===== src/rtl/letc_core_limp_arbiter.sv =====
// Round-robin arbiter sharing the core's single LIMP port among NUM_REQ requesters.
// Define LETC_LIMP_ARB_PERF_CNT_EN to add per-requester completed-transaction counters (o_grant_cnt).
//
// state | meaning
// IDLE  | no owner; arbitrate among valid requesters, starting after last_idx
// BUSY  | grant_idx owns the downstream port until i_ready
module letc_core_limp_arbiter #(
  parameter int NUM_REQ = 3,
  parameter int ADDR_W  = 32,
  parameter int DATA_W  = 32
) (
  input  logic                              i_clk,
  input  logic                              i_rst_n,
  input  logic [NUM_REQ-1:0]                i_req_valid,
  input  logic [NUM_REQ-1:0]                i_req_wen_nren,
  input  logic [NUM_REQ-1:0][1:0]           i_req_size,
  input  logic [NUM_REQ-1:0][ADDR_W-1:0]    i_req_addr,
  input  logic [NUM_REQ-1:0][DATA_W-1:0]    i_req_wdata,
  output logic [NUM_REQ-1:0]                o_req_ready,
  output logic [DATA_W-1:0]                 o_req_rdata,
  output logic                              o_valid,
  output logic                              o_wen_nren,
  output logic [1:0]                        o_size,
  output logic [ADDR_W-1:0]                 o_addr,
  output logic [DATA_W-1:0]                 o_wdata,
  input  logic                              i_ready,
  input  logic [DATA_W-1:0]                 i_rdata,
`ifdef LETC_LIMP_ARB_PERF_CNT_EN
  output logic [NUM_REQ-1:0][31:0]          o_grant_cnt,
`endif
  output logic [$clog2(NUM_REQ)-1:0]        o_grant_idx,
  output logic                              o_busy
);

  localparam int IDX_W = $clog2(NUM_REQ);
  localparam logic [IDX_W-1:0] LAST_IDX = IDX_W'(NUM_REQ - 1);

  typedef enum logic {IDLE, BUSY} state_t;

  state_t           state;
  logic [IDX_W-1:0] grant_idx;
  logic [IDX_W-1:0] last_idx;
  logic [IDX_W-1:0] win_idx;
  logic [IDX_W-1:0] cand;
  logic             win_found;
  logic             active;

  // Walk upward from last_idx+1 with an explicit wrap so non-power-of-2 counts never index past NUM_REQ-1.
  always_comb begin
    win_idx   = '0;
    win_found = 1'b0;
    cand      = last_idx;
    for (int k = 0; k < NUM_REQ; k++) begin
      cand = (cand == LAST_IDX) ? '0 : cand + IDX_W'(1);
      if (!win_found && i_req_valid[cand]) begin
        win_found = 1'b1;
        win_idx   = cand;
      end
    end
  end

  always_ff @(posedge i_clk) begin
    if (!i_rst_n) begin
      state     <= IDLE;
      grant_idx <= '0;
      last_idx  <= LAST_IDX;
    end else begin
      case (state)
        IDLE: begin
          if (win_found) begin
            grant_idx <= win_idx;
            state     <= BUSY;
          end
        end
        BUSY: begin
          if (i_ready) begin
            last_idx <= grant_idx;
            state    <= IDLE;
          end
        end
        default: state <= IDLE;
      endcase
    end
  end

  // Gating with i_rst_n keeps the handshake outputs quiet for the whole reset cycle.
  assign active      = (state == BUSY) && i_rst_n;
  assign o_valid     = active;
  assign o_busy      = active;
  assign o_grant_idx = active ? grant_idx : '0;
  assign o_wen_nren  = i_req_wen_nren[grant_idx];
  assign o_size      = i_req_size[grant_idx];
  assign o_addr      = i_req_addr[grant_idx];
  assign o_wdata     = i_req_wdata[grant_idx];
  assign o_req_rdata = i_rdata;

  always_comb begin
    o_req_ready = '0;
    if (active) o_req_ready[grant_idx] = i_ready;
  end

`ifdef LETC_LIMP_ARB_PERF_CNT_EN
  always_ff @(posedge i_clk) begin
    if (!i_rst_n) begin
      o_grant_cnt <= '0;
    end else if ((state == BUSY) && i_ready) begin
      o_grant_cnt[grant_idx] <= o_grant_cnt[grant_idx] + 32'd1;
    end
  end
`endif

  a_ready_in_idle: assert property (@(posedge i_clk) disable iff (!i_rst_n)
    (state == IDLE) |-> !i_ready);

  a_owner_holds_valid: assert property (@(posedge i_clk) disable iff (!i_rst_n)
    (state == BUSY) |-> i_req_valid[grant_idx]);

endmodule


===== config.mk =====
export PLATFORM = ihp-sg13g2
export DESIGN_NAME = letc_core_limp_arbiter
export DESIGN_NICKNAME = d
export VERILOG_FILES = /design/src/rtl/letc_core_limp_arbiter.sv
export SDC_FILE = /design/constraint.sdc
export NUM_CORES = 1
export LEC_CHECK = 0
export BUFFER_PORTS_ARGS = -buffer_cell sg13g2_buf_2
export CORE_MARGIN = 17
export CORE_UTILIZATION = 33
export DETAILED_ROUTE_END_ITERATION = 16
export HOLD_SLACK_MARGIN = 0.02
export PLACE_DENSITY = 0.81
export SYNTH_ARGS = -nofsm -noshare
export SYNTH_HDL_FRONTEND = slang
export SYNTH_SLANG_ARGS = --single-unit

===== constraint.sdc =====
create_clock -name i_clk -period 1.05 [get_ports i_clk]
set_input_delay 0.0525 -clock i_clk [delete_from_list [all_inputs] [get_ports i_clk]]
set_output_delay 0.0525 -clock i_clk [all_outputs]
set_load 0.02 [all_outputs]

After elaboration in Yosys (flattened, before gate mapping)
Cells that the tools add are included.

storage, ports and cells
  input port bits = 239
  logic and storage cells = 54
  output and inout bits = 106
  register bits after elaboration = 5

operators by class
  order comparisons = 5
  bitwise operators = 2
  add/sub/neg operators = 3
  mux-type cells = 30
  equality and inequality tests = 3
  reduce and logical (&&, ||, !) cells = 8

operators by type and width
  operator             number
  $bmux 32 s2          2
  $mux 32              2
  $mux 2               8
  $lt 2x3->1 const B   4
  $mux 1               10
  $bmux 1 s2           4
  $add 2x1->2 const B  3
  $eq 2x2->1 const B   3
  $bmux 2 s2           1
  $logic_and 1x1->1    4
  $reduce_and 2->1     2
  $and 3x3->3          1
  $mux 3               1
  $demux 1 s2          1
  $ge 2x1->1 const B   1
  $logic_not 1->1      2
  $pmux 1 s2           1
  $not 1->1            1

Depth between registers and ports, before layout
Gate-level depths: netlist of run 1.

  word-level depth = 13
  mapped depth = 7
  gate-level depth less buffers = 4

Worst setup path after synthesis of run 1
OpenSTA, ideal clock, no wires.

  path type = reg2out
  start = reg state
  end = out o_req_ready[0]
  data arrival time = 0.862 ns
  path buffers = 0
  cell stages (with the launch flop) = 5
  setup slack = 0.135 ns
  required time = 0.998 ns
  cells stage by stage = dfrbpq_1 -> inv_1 -> nor2_1 -> nand2_1 -> nor3_1

between the ends
  longest elaborated chain between the ends = 2

RTL lines
  item                    RTL line  text
  from (decl)             40        state_t state;
  from (signal assigned)  64        state <= IDLE;
  from (signal assigned)  72        state <= BUSY;
  from (signal assigned)  78        state <= IDLE;
  $logic_and 1x1->1       87        assign active = (state == BUSY) && i_rst_n;
  via o_busy              32        output logic o_busy
  $mux 3                  99        if (active) o_req_ready[grant_idx] = i_ready;
  to (decl)               19        output logic [NUM_REQ-1:0] o_req_ready,

The timed path passes the listed nets, and every way through them passes these cells.

Final worst setup path of run 1
  start = reg grant_idx[0]
  end = out o_addr[26]

between the ends
  longest elaborated chain between the ends = 2

RTL lines
  item                           RTL line  text
  from (decl)                    41        logic [IDX_W-1:0] grant_idx;
  from (signal assigned)         71        grant_idx <= win_idx;
  $bmux 32 s2                    93        assign o_addr = i_req_addr[grant_idx];
  $mux 32 (implied by the code)  93
  to (decl)                      24        output logic [ADDR_W-1:0] o_addr,

No other way between the ends. The select of a mux whose other input is x is not followed.

==> results of run 1 <==
## logic make-up (layout without fill, tap and decap cells)
kind of cell / count (synthesis) / count (layout) / synth area share
compound gates: 141 / 141 / 0.3705
buf+inv: 69 / 346 / 0.1797
flops: 5 / 5 / 0.07094
mux: 1 / 1 / 0.005255
other cells: 1 / 5 / 0.002102
simple gates: 156 / 156 / 0.3715
## area by class of cell
class	count	area, um2
Timing Repair Buffer	337	3810
Tie cell	5	36.29
Clock inverter	1	5.443
Sequential cell	5	250.4
Multi-Input combinational cell	298	2742
Fill cell	524	3081
Clock buffer	3	43.55
Inverter	5	32.66
## Yosys cell counts
master,count
o21ai_1,70
nor2b_2,1
buf_2,7
tiehi,1
nand3_1,2
inv_1,4
nor2_1,4
and2_1,68
nand2_1,73
mux2_1,1
nor2b_1,1
inv_2,1
and3_1,1
buf_1,50
dfrbpq_1,5
a21oi_1,71
nor3_1,6
buf_8,7
## metrics by stage
stage	hold slack [ns]	TNS [ns]
3_3_place_gp	0.1051	0
5_1_grt	0.07121	-0.5861
4_1_cts	0.06888	-0.01191
2_1_floorplan	0.1332	0
3_5_place_dp	0.1051	-0.01358
6_report	0.07214	-0.06229
## timing repair
item,in CTS,in global routing
resized for setup,36,97
cloned,0,0
setup endpoints to repair,66,70
setup buffers,3,3
pin swaps,0,23
## sequential cells by signal, summed over array words and instances, names as in the netlist
signal,flops
state,1
grant_idx,2
last_idx,2
## power groups by stage
stage          sequential (uW)  clock (uW)  combinational [uW]
2_1_floorplan              275           0                 668
3_3_place_gp               279           0                1210
5_1_grt                    285         163                1570
4_1_cts                    280         154                1270
6_report                   283         151                1480
3_5_place_dp               280           0                1230
## routing by layer
layer | GRT usage | up-vias
Metal4 | 0.004837 | 0
Metal1 | - | 1766
Metal3 | 0.1681 | 165
Metal2 | 0.2856 | 1568
Metal5 | 0 | -
## path summary, 6_finish.rpt
check               start      endpoint  slack (ns)  cells past startpoint
max          grant_idx[0]    o_addr[26]       -0.03                      6
min reg2reg   last_idx[0]   last_idx[0]        0.37                      3
min               i_rst_n   last_idx[1]        0.07                      2
max reg2reg  grant_idx[0]  grant_idx[0]        0.23                      6
==> results.sh, run 1 <==
export IMPL_outcome="finished with violations"
export IMPL_violations="setup timing"
export IMPL_io_pins=345
export IMPL_drv_fanout=0
export IMPL_tap_cells=0
export IMPL_cpMostUsedCell="buf_8"
export IMPL_finalPower_uw=1911
export IMPL_num_vias=3499
export IMPL_skew_ns=0.0003483
export IMPL_placedCellCount=645
export IMPL_final_common_cell="buf_2"
export IMPL_ys_types=18
export IMPL_htreeDepth=1
export IMPL_layout_common_cells="buf_2 (288), o21ai_1 (70), and2_1 (68), a21oi_1 (58), nand2_1 (49)"
export IMPL_clkTransAtPathRegs_ns=0.03
export IMPL_drv_slew=0
export IMPL_cts_sinks=5
export IMPL_grt_max_degree=9
export IMPL_syn_area_per_cell_um2=9.257
export IMPL_dr_pass1_iters=5
export IMPL_cap_violations=0
export IMPL_ys_seq_area_frac=0.07094
export IMPL_max_stage_delay_ns=0.25
export IMPL_worstMarginPinSlew_ns=0.1689
export IMPL_postLayoutSetupSlackWorst_ns=-0.03272
export IMPL_dieArea_um2=18580
export IMPL_synth_yosys_warnings=1
export IMPL_power_frac_comb=0.773
export IMPL_synthCells=373
export IMPL_fmax_ghz=0.9236
export IMPL_fin_nets=894
export IMPL_drive_above_1_share=0.5734
export IMPL_rsz0062_at_grt="true"
export IMPL_grt_pass1_vias=3283
export IMPL_endpoint_kind="output port"
export IMPL_overflow=0
export IMPL_num_rows=26
export IMPL_critPathBufInv=3
export IMPL_syn_area_um2=3453
export IMPL_cts_tree="done"
export IMPL_synthTopCellsByArea="a21oi_1 (19%), o21ai_1 (18%), and2_1 (18%), nand2_1 (15%), buf_1 (11%)"
export IMPL_grt_use_total=0.1110
export IMPL_placed_cell_area_um2=5933
export IMPL_metal4_wirelength_um=904
export IMPL_power_switching_uw=763.7
export IMPL_fp_dieH_um=136.3
export IMPL_p_clk_frac=0.079
export IMPL_dr_max_layer_used="Metal4"
export IMPL_antenna_found_initial=0
export IMPL_die_x_um=136.3
export IMPL_setup_violations=2
export IMPL_metal3_length_um=7595
export IMPL_synth_top_area_frac=0.1865
export IMPL_antenna_cells=0
export IMPL_avgViaCountPerCell=5.350
export IMPL_crit_type="reg -> out"
export IMPL_clockBufferDepth=2
export IMPL_grt_pass1_wl_um=23100
export IMPL_ys_ff_latch=5
export IMPL_ctsRootBufferMaster="buf_4"
export IMPL_hold_buffers=0
export IMPL_sw_frac_of_total=0.3997
export IMPL_cp_max_fo=8
export IMPL_hold_viol=0
export IMPL_place_ws_ns=-0.007550
export IMPL_fin_crit_ns=1.083
export IMPL_cp_slowest_cell="dfrbpq_2"
export IMPL_arrival_ns=1.03
export IMPL_worstSetupStartpointType="flop"
export IMPL_power_density_nw_per_um2=276.1
export IMPL_wl_metal2_um=9329
export IMPL_antenna_left=0
export IMPL_syn_to_final_growth_pct=100.4
export IMPL_instances_no_fill=654
export IMPL_pwr_share_seq=0.148
export IMPL_finish_utilization=0.6919
export IMPL_crit_family="buffers and inverters"
export IMPL_tritoncts_num_buffers=3
export IMPL_crit_required_ns=1.00
export IMPL_power_leakage_uw=0.2647
export IMPL_synth_area_leader_cell="a21oi_1"
export IMPL_relSlewSlack=0.9326
export IMPL_fin_crit_sh=1.031
export IMPL_hold_class="in -> reg"
export IMPL_port_buffers=280
export IMPL_wire_per_inst_um=27.26
export IMPL_clock_latency_ns=0.15
export IMPL_worstPathCellList="buf_8, buf_8, and2_1, a21oi_1, o21ai_1, buf_2"
export IMPL_dp_hpwl_um=14780
export IMPL_fin_area_um2=6920
export IMPL_irDropWorstVdd_mv=4.794
export IMPL_drt_initial_drc_count=267
export IMPL_drt_total_wl_um=17830
export IMPL_drc=0
export IMPL_gp_congestion=0.6187
export IMPL_coreArea_um2=10000
export IMPL_initial_utilization=0.3452
export IMPL_internal_power_uw=1147
Note: power is estimated with default switching activity, not from simulation.
==> run 2, diff against run 1 <==
Settings changed: SETUP_SLACK_MARGIN set to 0.3.
==> results.sh, run 2 (same netlist as run 1, synthesis figures left out) <==
export IMPL_pwr_share_seq=0.152
export IMPL_dr_pass1_iters=5
export IMPL_worstSetupStartpointType="flop"
export IMPL_finalPower_uw=1854
export IMPL_drt_initial_drc_count=272
export IMPL_fin_area_um2=6916
export IMPL_holdWs_ns=0.07567
export IMPL_max_stage_delay_ns=0.24
export IMPL_port_buffers=280
export IMPL_metal2_usage=0.3111
export IMPL_cap_violations=0
export IMPL_dieArea_um2=18580
export IMPL_rsz0062_at_grt="true"
export IMPL_worstMarginPinSlew_ns=0.1912
export IMPL_use_metal4=0.003819
export IMPL_power_switching_uw=773.2
export IMPL_cts_sinks=5
export IMPL_hold_class="in -> reg"
export IMPL_overflow=0
export IMPL_drc=0
export IMPL_grt_pass1_wl_um=24510
export IMPL_worstPathCellList="inv_4, buf_8, buf_4, a21oi_1, o21ai_1, buf_2"
export IMPL_coreArea_um2=10000
export IMPL_cts_tree="done"
export IMPL_violations="setup timing"
export IMPL_outcome="finished with violations"
export IMPL_tap_cells=0
export IMPL_reg_top3="grant_idx x2, last_idx x2, state x1"
export IMPL_crit_required_ns=1.00
export IMPL_fp_dieH_um=136.3
export IMPL_power_density_nw_per_um2=268.0
export IMPL_wl_metal2_um=9679
export IMPL_drive_above_1_share=0.5934
export IMPL_p_clk_frac=0.087
export IMPL_layout_common_cells="buf_2 (289), a21oi_1 (71), o21ai_1 (70), and2_1 (67), nand2_2 (55)"
export IMPL_gp_congestion=0.6062
export IMPL_metal3_usage=0.1776
export IMPL_metal3_length_um=7833
export IMPL_clockBufferDepth=2
export IMPL_postLayoutSetupSlackWorst_ns=-0.004090
export IMPL_antenna_found_initial=0
export IMPL_skew_ns=0.004616
export IMPL_final_common_cell="buf_2"
export IMPL_placed_cell_area_um2=5951
export IMPL_fin_crit_ns=1.054
export IMPL_num_vias=3571
export IMPL_irDropWorstVdd_mv=7.739
export IMPL_dp_hpwl_um=15200
export IMPL_syn_to_final_growth_pct=100.3
export IMPL_top_usage_layer="Metal2"
export IMPL_sw_frac_of_total=0.4171
export IMPL_antenna_cells=0
export IMPL_setup_violations=1
export IMPL_fin_crit_sh=1.004
export IMPL_grt_use_total=0.1191
export IMPL_initial_utilization=0.3452
export IMPL_cp_max_fo=8
export IMPL_fillCellCount=552
export IMPL_htreeDepth=1
export IMPL_tns_ns=-0.004090
export IMPL_power_leakage_uw=0.2578
export IMPL_power_frac_comb=0.761
export IMPL_relSlewSlack=0.9238
export IMPL_internal_power_uw=1080
export IMPL_drv_slew=0
export IMPL_metal4_wirelength_um=888
export IMPL_num_rows=26
export IMPL_endpoint_kind="output port"
export IMPL_hold_viol=0
export IMPL_drv_fanout=0
export IMPL_crit_type="reg -> out"
export IMPL_clkTransAtPathRegs_ns=0.03
export IMPL_grt_max_degree=9
export IMPL_die_x_um=136.3
export IMPL_ctsRootBufferMaster="buf_4"
export IMPL_fmax_ghz=0.9487
export IMPL_avgViaCountPerCell=5.378
export IMPL_tritoncts_num_buffers=3
export IMPL_antenna_left=0
export IMPL_fin_nets=904
export IMPL_wire_per_inst_um=27.78
export IMPL_drt_total_wl_um=18450
export IMPL_place_ws_ns=0.04910
export IMPL_reg2reg_setup_slack_ns=0.22
export IMPL_cp_slowest_cell="dfrbpq_2"
export IMPL_grt_pass1_vias=3367
export IMPL_io_pins=345
export IMPL_arrival_ns=1.00
export IMPL_clock_latency_ns=0.16
[run 2: worst paths after layout]
| path | from | end | cells past startpoint |
|---|---|---|---|
| max | grant_idx[0] | o_wdata[14] | 6 |
| min | i_rst_n | last_idx[1] | 2 |
| max reg2reg | grant_idx[0] | grant_idx[0] | 6 |
| min reg2reg | last_idx[1] | last_idx[1] | 2 |
[run 2: per-layer routing]
layer   vias up  part of all wire
Metal1     1792                 -
Metal2     1601              0.52
Metal3      166              0.42
Metal4       12             0.048
Metal5        -            0.0025
[run 2: power by group through the flow]
stage | sequential, uW | combinational, uW | clock, uW
global route | 283 | 1500 | 173
floorplan | 275 | 696 | 0
finish | 282 | 1410 | 161
CTS | 282 | 1340 | 162
global placement | 280 | 1210 | 0
detailed placement | 281 | 1230 | 0
[run 2: area by class of cell]
cell class	instances	area [um2]	share of cell area
inverters	5	38.10	0.005509
clock buffers	3	43.55	0.006296
tie cells	5	36.29	0.005247
clock inverters	1	5.443	0.0007870
multi-input cells	298	2800	0.4048
repair buffers	347	3743	0.5412
flip-flops and latches	5	250.4	0.03620
[run 2: critical path, delay by kind of cell, from the launching register on]
kind / cells / cell delay (ns)
compound gates: 2 / 0.19
buf+inv: 4 / 0.42
flops: 1 / 0.24
[run 2: timing repair]
action                     CTS  global route
pin swaps                   19            25
hold buffers                 0             0
setup endpoints to repair   76            78
resized for setup           86            55
setup buffers                8             3
[run 2: metrics by stage]
step / util / cells
floorplan: - / 377
global placement: 0.5951 / 649
detailed placement: 0.5951 / 649
CTS: 0.6569 / 661
global route: 0.6916 / 664
finish: 0.6916 / 664
==> run 3, diff against run 2 <==
Settings changed: CELL_PAD_IN_SITES_DETAIL_PLACEMENT set to 0, CELL_PAD_IN_SITES_GLOBAL_PLACEMENT set to 1, CORE_UTILIZATION 33 to 18, PLACE_DENSITY 0.81 to 0.78.
==> results.sh, run 3 (same netlist as run 1, synthesis figures left out) <==
export IMPL_fin_crit_sh=1.004
export IMPL_worstMarginPinSlew_ns=0.1480
export IMPL_rsz0062_at_grt="true"
export IMPL_crit_start="grant_idx[0]"
export IMPL_placed_cell_area_um2=5926
export IMPL_ctsRootBufferMaster="buf_4"
export IMPL_drive_above_1_share=0.5886
export IMPL_num_rows=36
export IMPL_clock_latency_ns=0.16
export IMPL_dr_pass1_iters=4
export IMPL_metal4_wirelength_um=534
export IMPL_final_common_cell="buf_2"
export IMPL_gp_congestion=0.6219
export IMPL_r2r_cells=6
export IMPL_drc=0
export IMPL_io_pins=345
export IMPL_num_vias=3412
export IMPL_cap_violations=0
export IMPL_coreArea_um2=18750
export IMPL_antenna_cells=0
export IMPL_antenna_found_initial=0
export IMPL_fillCellCount=1300
export IMPL_drt_initial_drc_count=204
export IMPL_port_buffers=280
export IMPL_initial_utilization=0.1842
export IMPL_reg2reg_setup_slack_ns=0.22
export IMPL_fin_area_um2=6693
export IMPL_power_switching_uw=749.3
export IMPL_crit_path_end="o_addr[7]"
export IMPL_drv_slew=0
export IMPL_wire_per_inst_um=27.64
export IMPL_clockBufferDepth=2
export IMPL_avgViaCountPerCell=5.257
export IMPL_dp_hpwl_um=15650
export IMPL_finish_utilization=0.3570
export IMPL_grt_max_degree=9
export IMPL_grt_use_total=0.07393
export IMPL_fin_nets=889
export IMPL_syn_to_final_growth_pct=93.85
export IMPL_p_clk_frac=0.087
export IMPL_die_x_um=172.5
export IMPL_power_density_nw_per_um2=271.3
export IMPL_fin_crit_ns=1.054
export IMPL_worstSetupStartpointType="flop"
export IMPL_crit_required_ns=1.00
export IMPL_power_leakage_uw=0.8042
export IMPL_pwr_share_seq=0.155
export IMPL_endpoint_kind="output port"
export IMPL_power_frac_comb=0.758
export IMPL_postLayoutSetupSlackWorst_ns=-0.004361
export IMPL_reg_top3="grant_idx x2, last_idx x2, state x1"
export IMPL_multi_input_area_um2=2778
export IMPL_crit_type="reg -> out"
export IMPL_cts_tree="done"
export IMPL_irDropWorstVdd_mv=5.131
export IMPL_ff_latch_area_um2=246.8
export IMPL_arrival_ns=1.00
export IMPL_reg2reg_to="grant_idx[0]"
export IMPL_relSlewSlack=0.9410
export IMPL_reg2reg_from="grant_idx[0]"
export IMPL_hold_viol=0
export IMPL_antenna_left=0
export IMPL_dieArea_um2=29760
export IMPL_tritoncts_num_buffers=3
export IMPL_overflow=0
export IMPL_drt_total_wl_um=17940
export IMPL_cp_max_fo=8
export IMPL_metal3_length_um=7776
export IMPL_fmax_ghz=0.9484
export IMPL_grt_pass1_vias=3550
export IMPL_grt_pass1_wl_um=25180
export IMPL_layout_common_cells="buf_2 (297), a21oi_1 (70), o21ai_1 (70), and2_1 (68), nand2_2 (48)"
export IMPL_hold_class="in -> reg"
export IMPL_internal_power_uw=1066
export IMPL_wl_metal2_um=9627
export IMPL_htreeDepth=1
export IMPL_whs_path_depth=3
export IMPL_sw_frac_of_total=0.4126
export IMPL_tap_cells=0
export IMPL_drv_fanout=0
export IMPL_violations="setup timing"
export IMPL_hold_buffers=0
export IMPL_skew_ns=0.001178
export IMPL_fp_dieH_um=172.5
export IMPL_setup_violations=2
export IMPL_outcome="finished with violations"
export IMPL_clkTransAtPathRegs_ns=0.03
export IMPL_cts_sinks=5
==> run 3: routing by layer <==
layer,vias to the layer above,track usage,share of wire
Metal2,1553,0.1882,0.54
Metal1,1757,-,-
Metal4,0,0.003070,0.030
Metal5,-,0,0
Metal3,102,0.1132,0.43
==> run 3: through the flow <==
stage | cells | power, uW | setup TNS, ns | worst slack (ns) | hold WS [ns]
after detailed placement | 641 | 1520 | 0 | 0.05753 | 0.1051
final | 649 | 1816 | -0.008035 | -0.004361 | 0.06486
after floorplan | 377 | 971.1 | 0 | 0.2706 | 0.1332
after global placement | 641 | 1507 | 0 | 0.08777 | 0.1051
after CTS | 649 | 1784 | -0.2187 | -0.02202 | 0.06428
after global routing | 649 | 1926 | -3.245 | -0.08573 | 0.07499
==> run 3: power by group through the flow <==
stage / clock [uW] / sequential [uW] / combinational, uW
final: 158 / 281 / 1380
after global routing: 168 / 283 / 1480
after CTS: 161 / 281 / 1340
after detailed placement: 0 / 280 / 1240
after global placement: 0 / 279 / 1230
after floorplan: 0 / 275 / 696
==> run 3: how the worst min path moves through the flow <==
stage                 from         endpoint
3_3_place_gp   i_rdata[10]  o_req_rdata[10]
4_1_cts            i_rst_n            state
3_5_place_dp   i_rdata[10]  o_req_rdata[10]
6_report           i_rst_n            state
5_1_grt            i_rst_n      last_idx[1]
2_1_floorplan      i_rst_n      last_idx[1]
==> run 3: critical path, stage by stage, from the launching register on <==
cell and delay (ns):
dfrbpq_2 0.23, inv_4 0.08, buf_8 0.10, buf_2 0.11, a21oi_1 0.08, o21ai_1 0.12
buf_2 0.13
==> run 3: final cells by class <==
cell class | count | share of cell area
Multi-Input combinational cell | 298 | 0.4150
Tie cell | 5 | 0.005422
Clock buffer | 3 | 0.006506
Timing Repair Buffer | 332 | 0.5305
Clock inverter | 1 | 0.0008132
Sequential cell | 5 | 0.03687
Inverter | 5 | 0.004879
==> run 3: what timing repair did <==
item                                    CTS  global route
gates resized for setup                  87            24
endpoints found under the hold margin     0             0
endpoints found under the setup margin   76            76
cloned                                    0             0
setup buffers                             4             0
pin swaps                                29            16
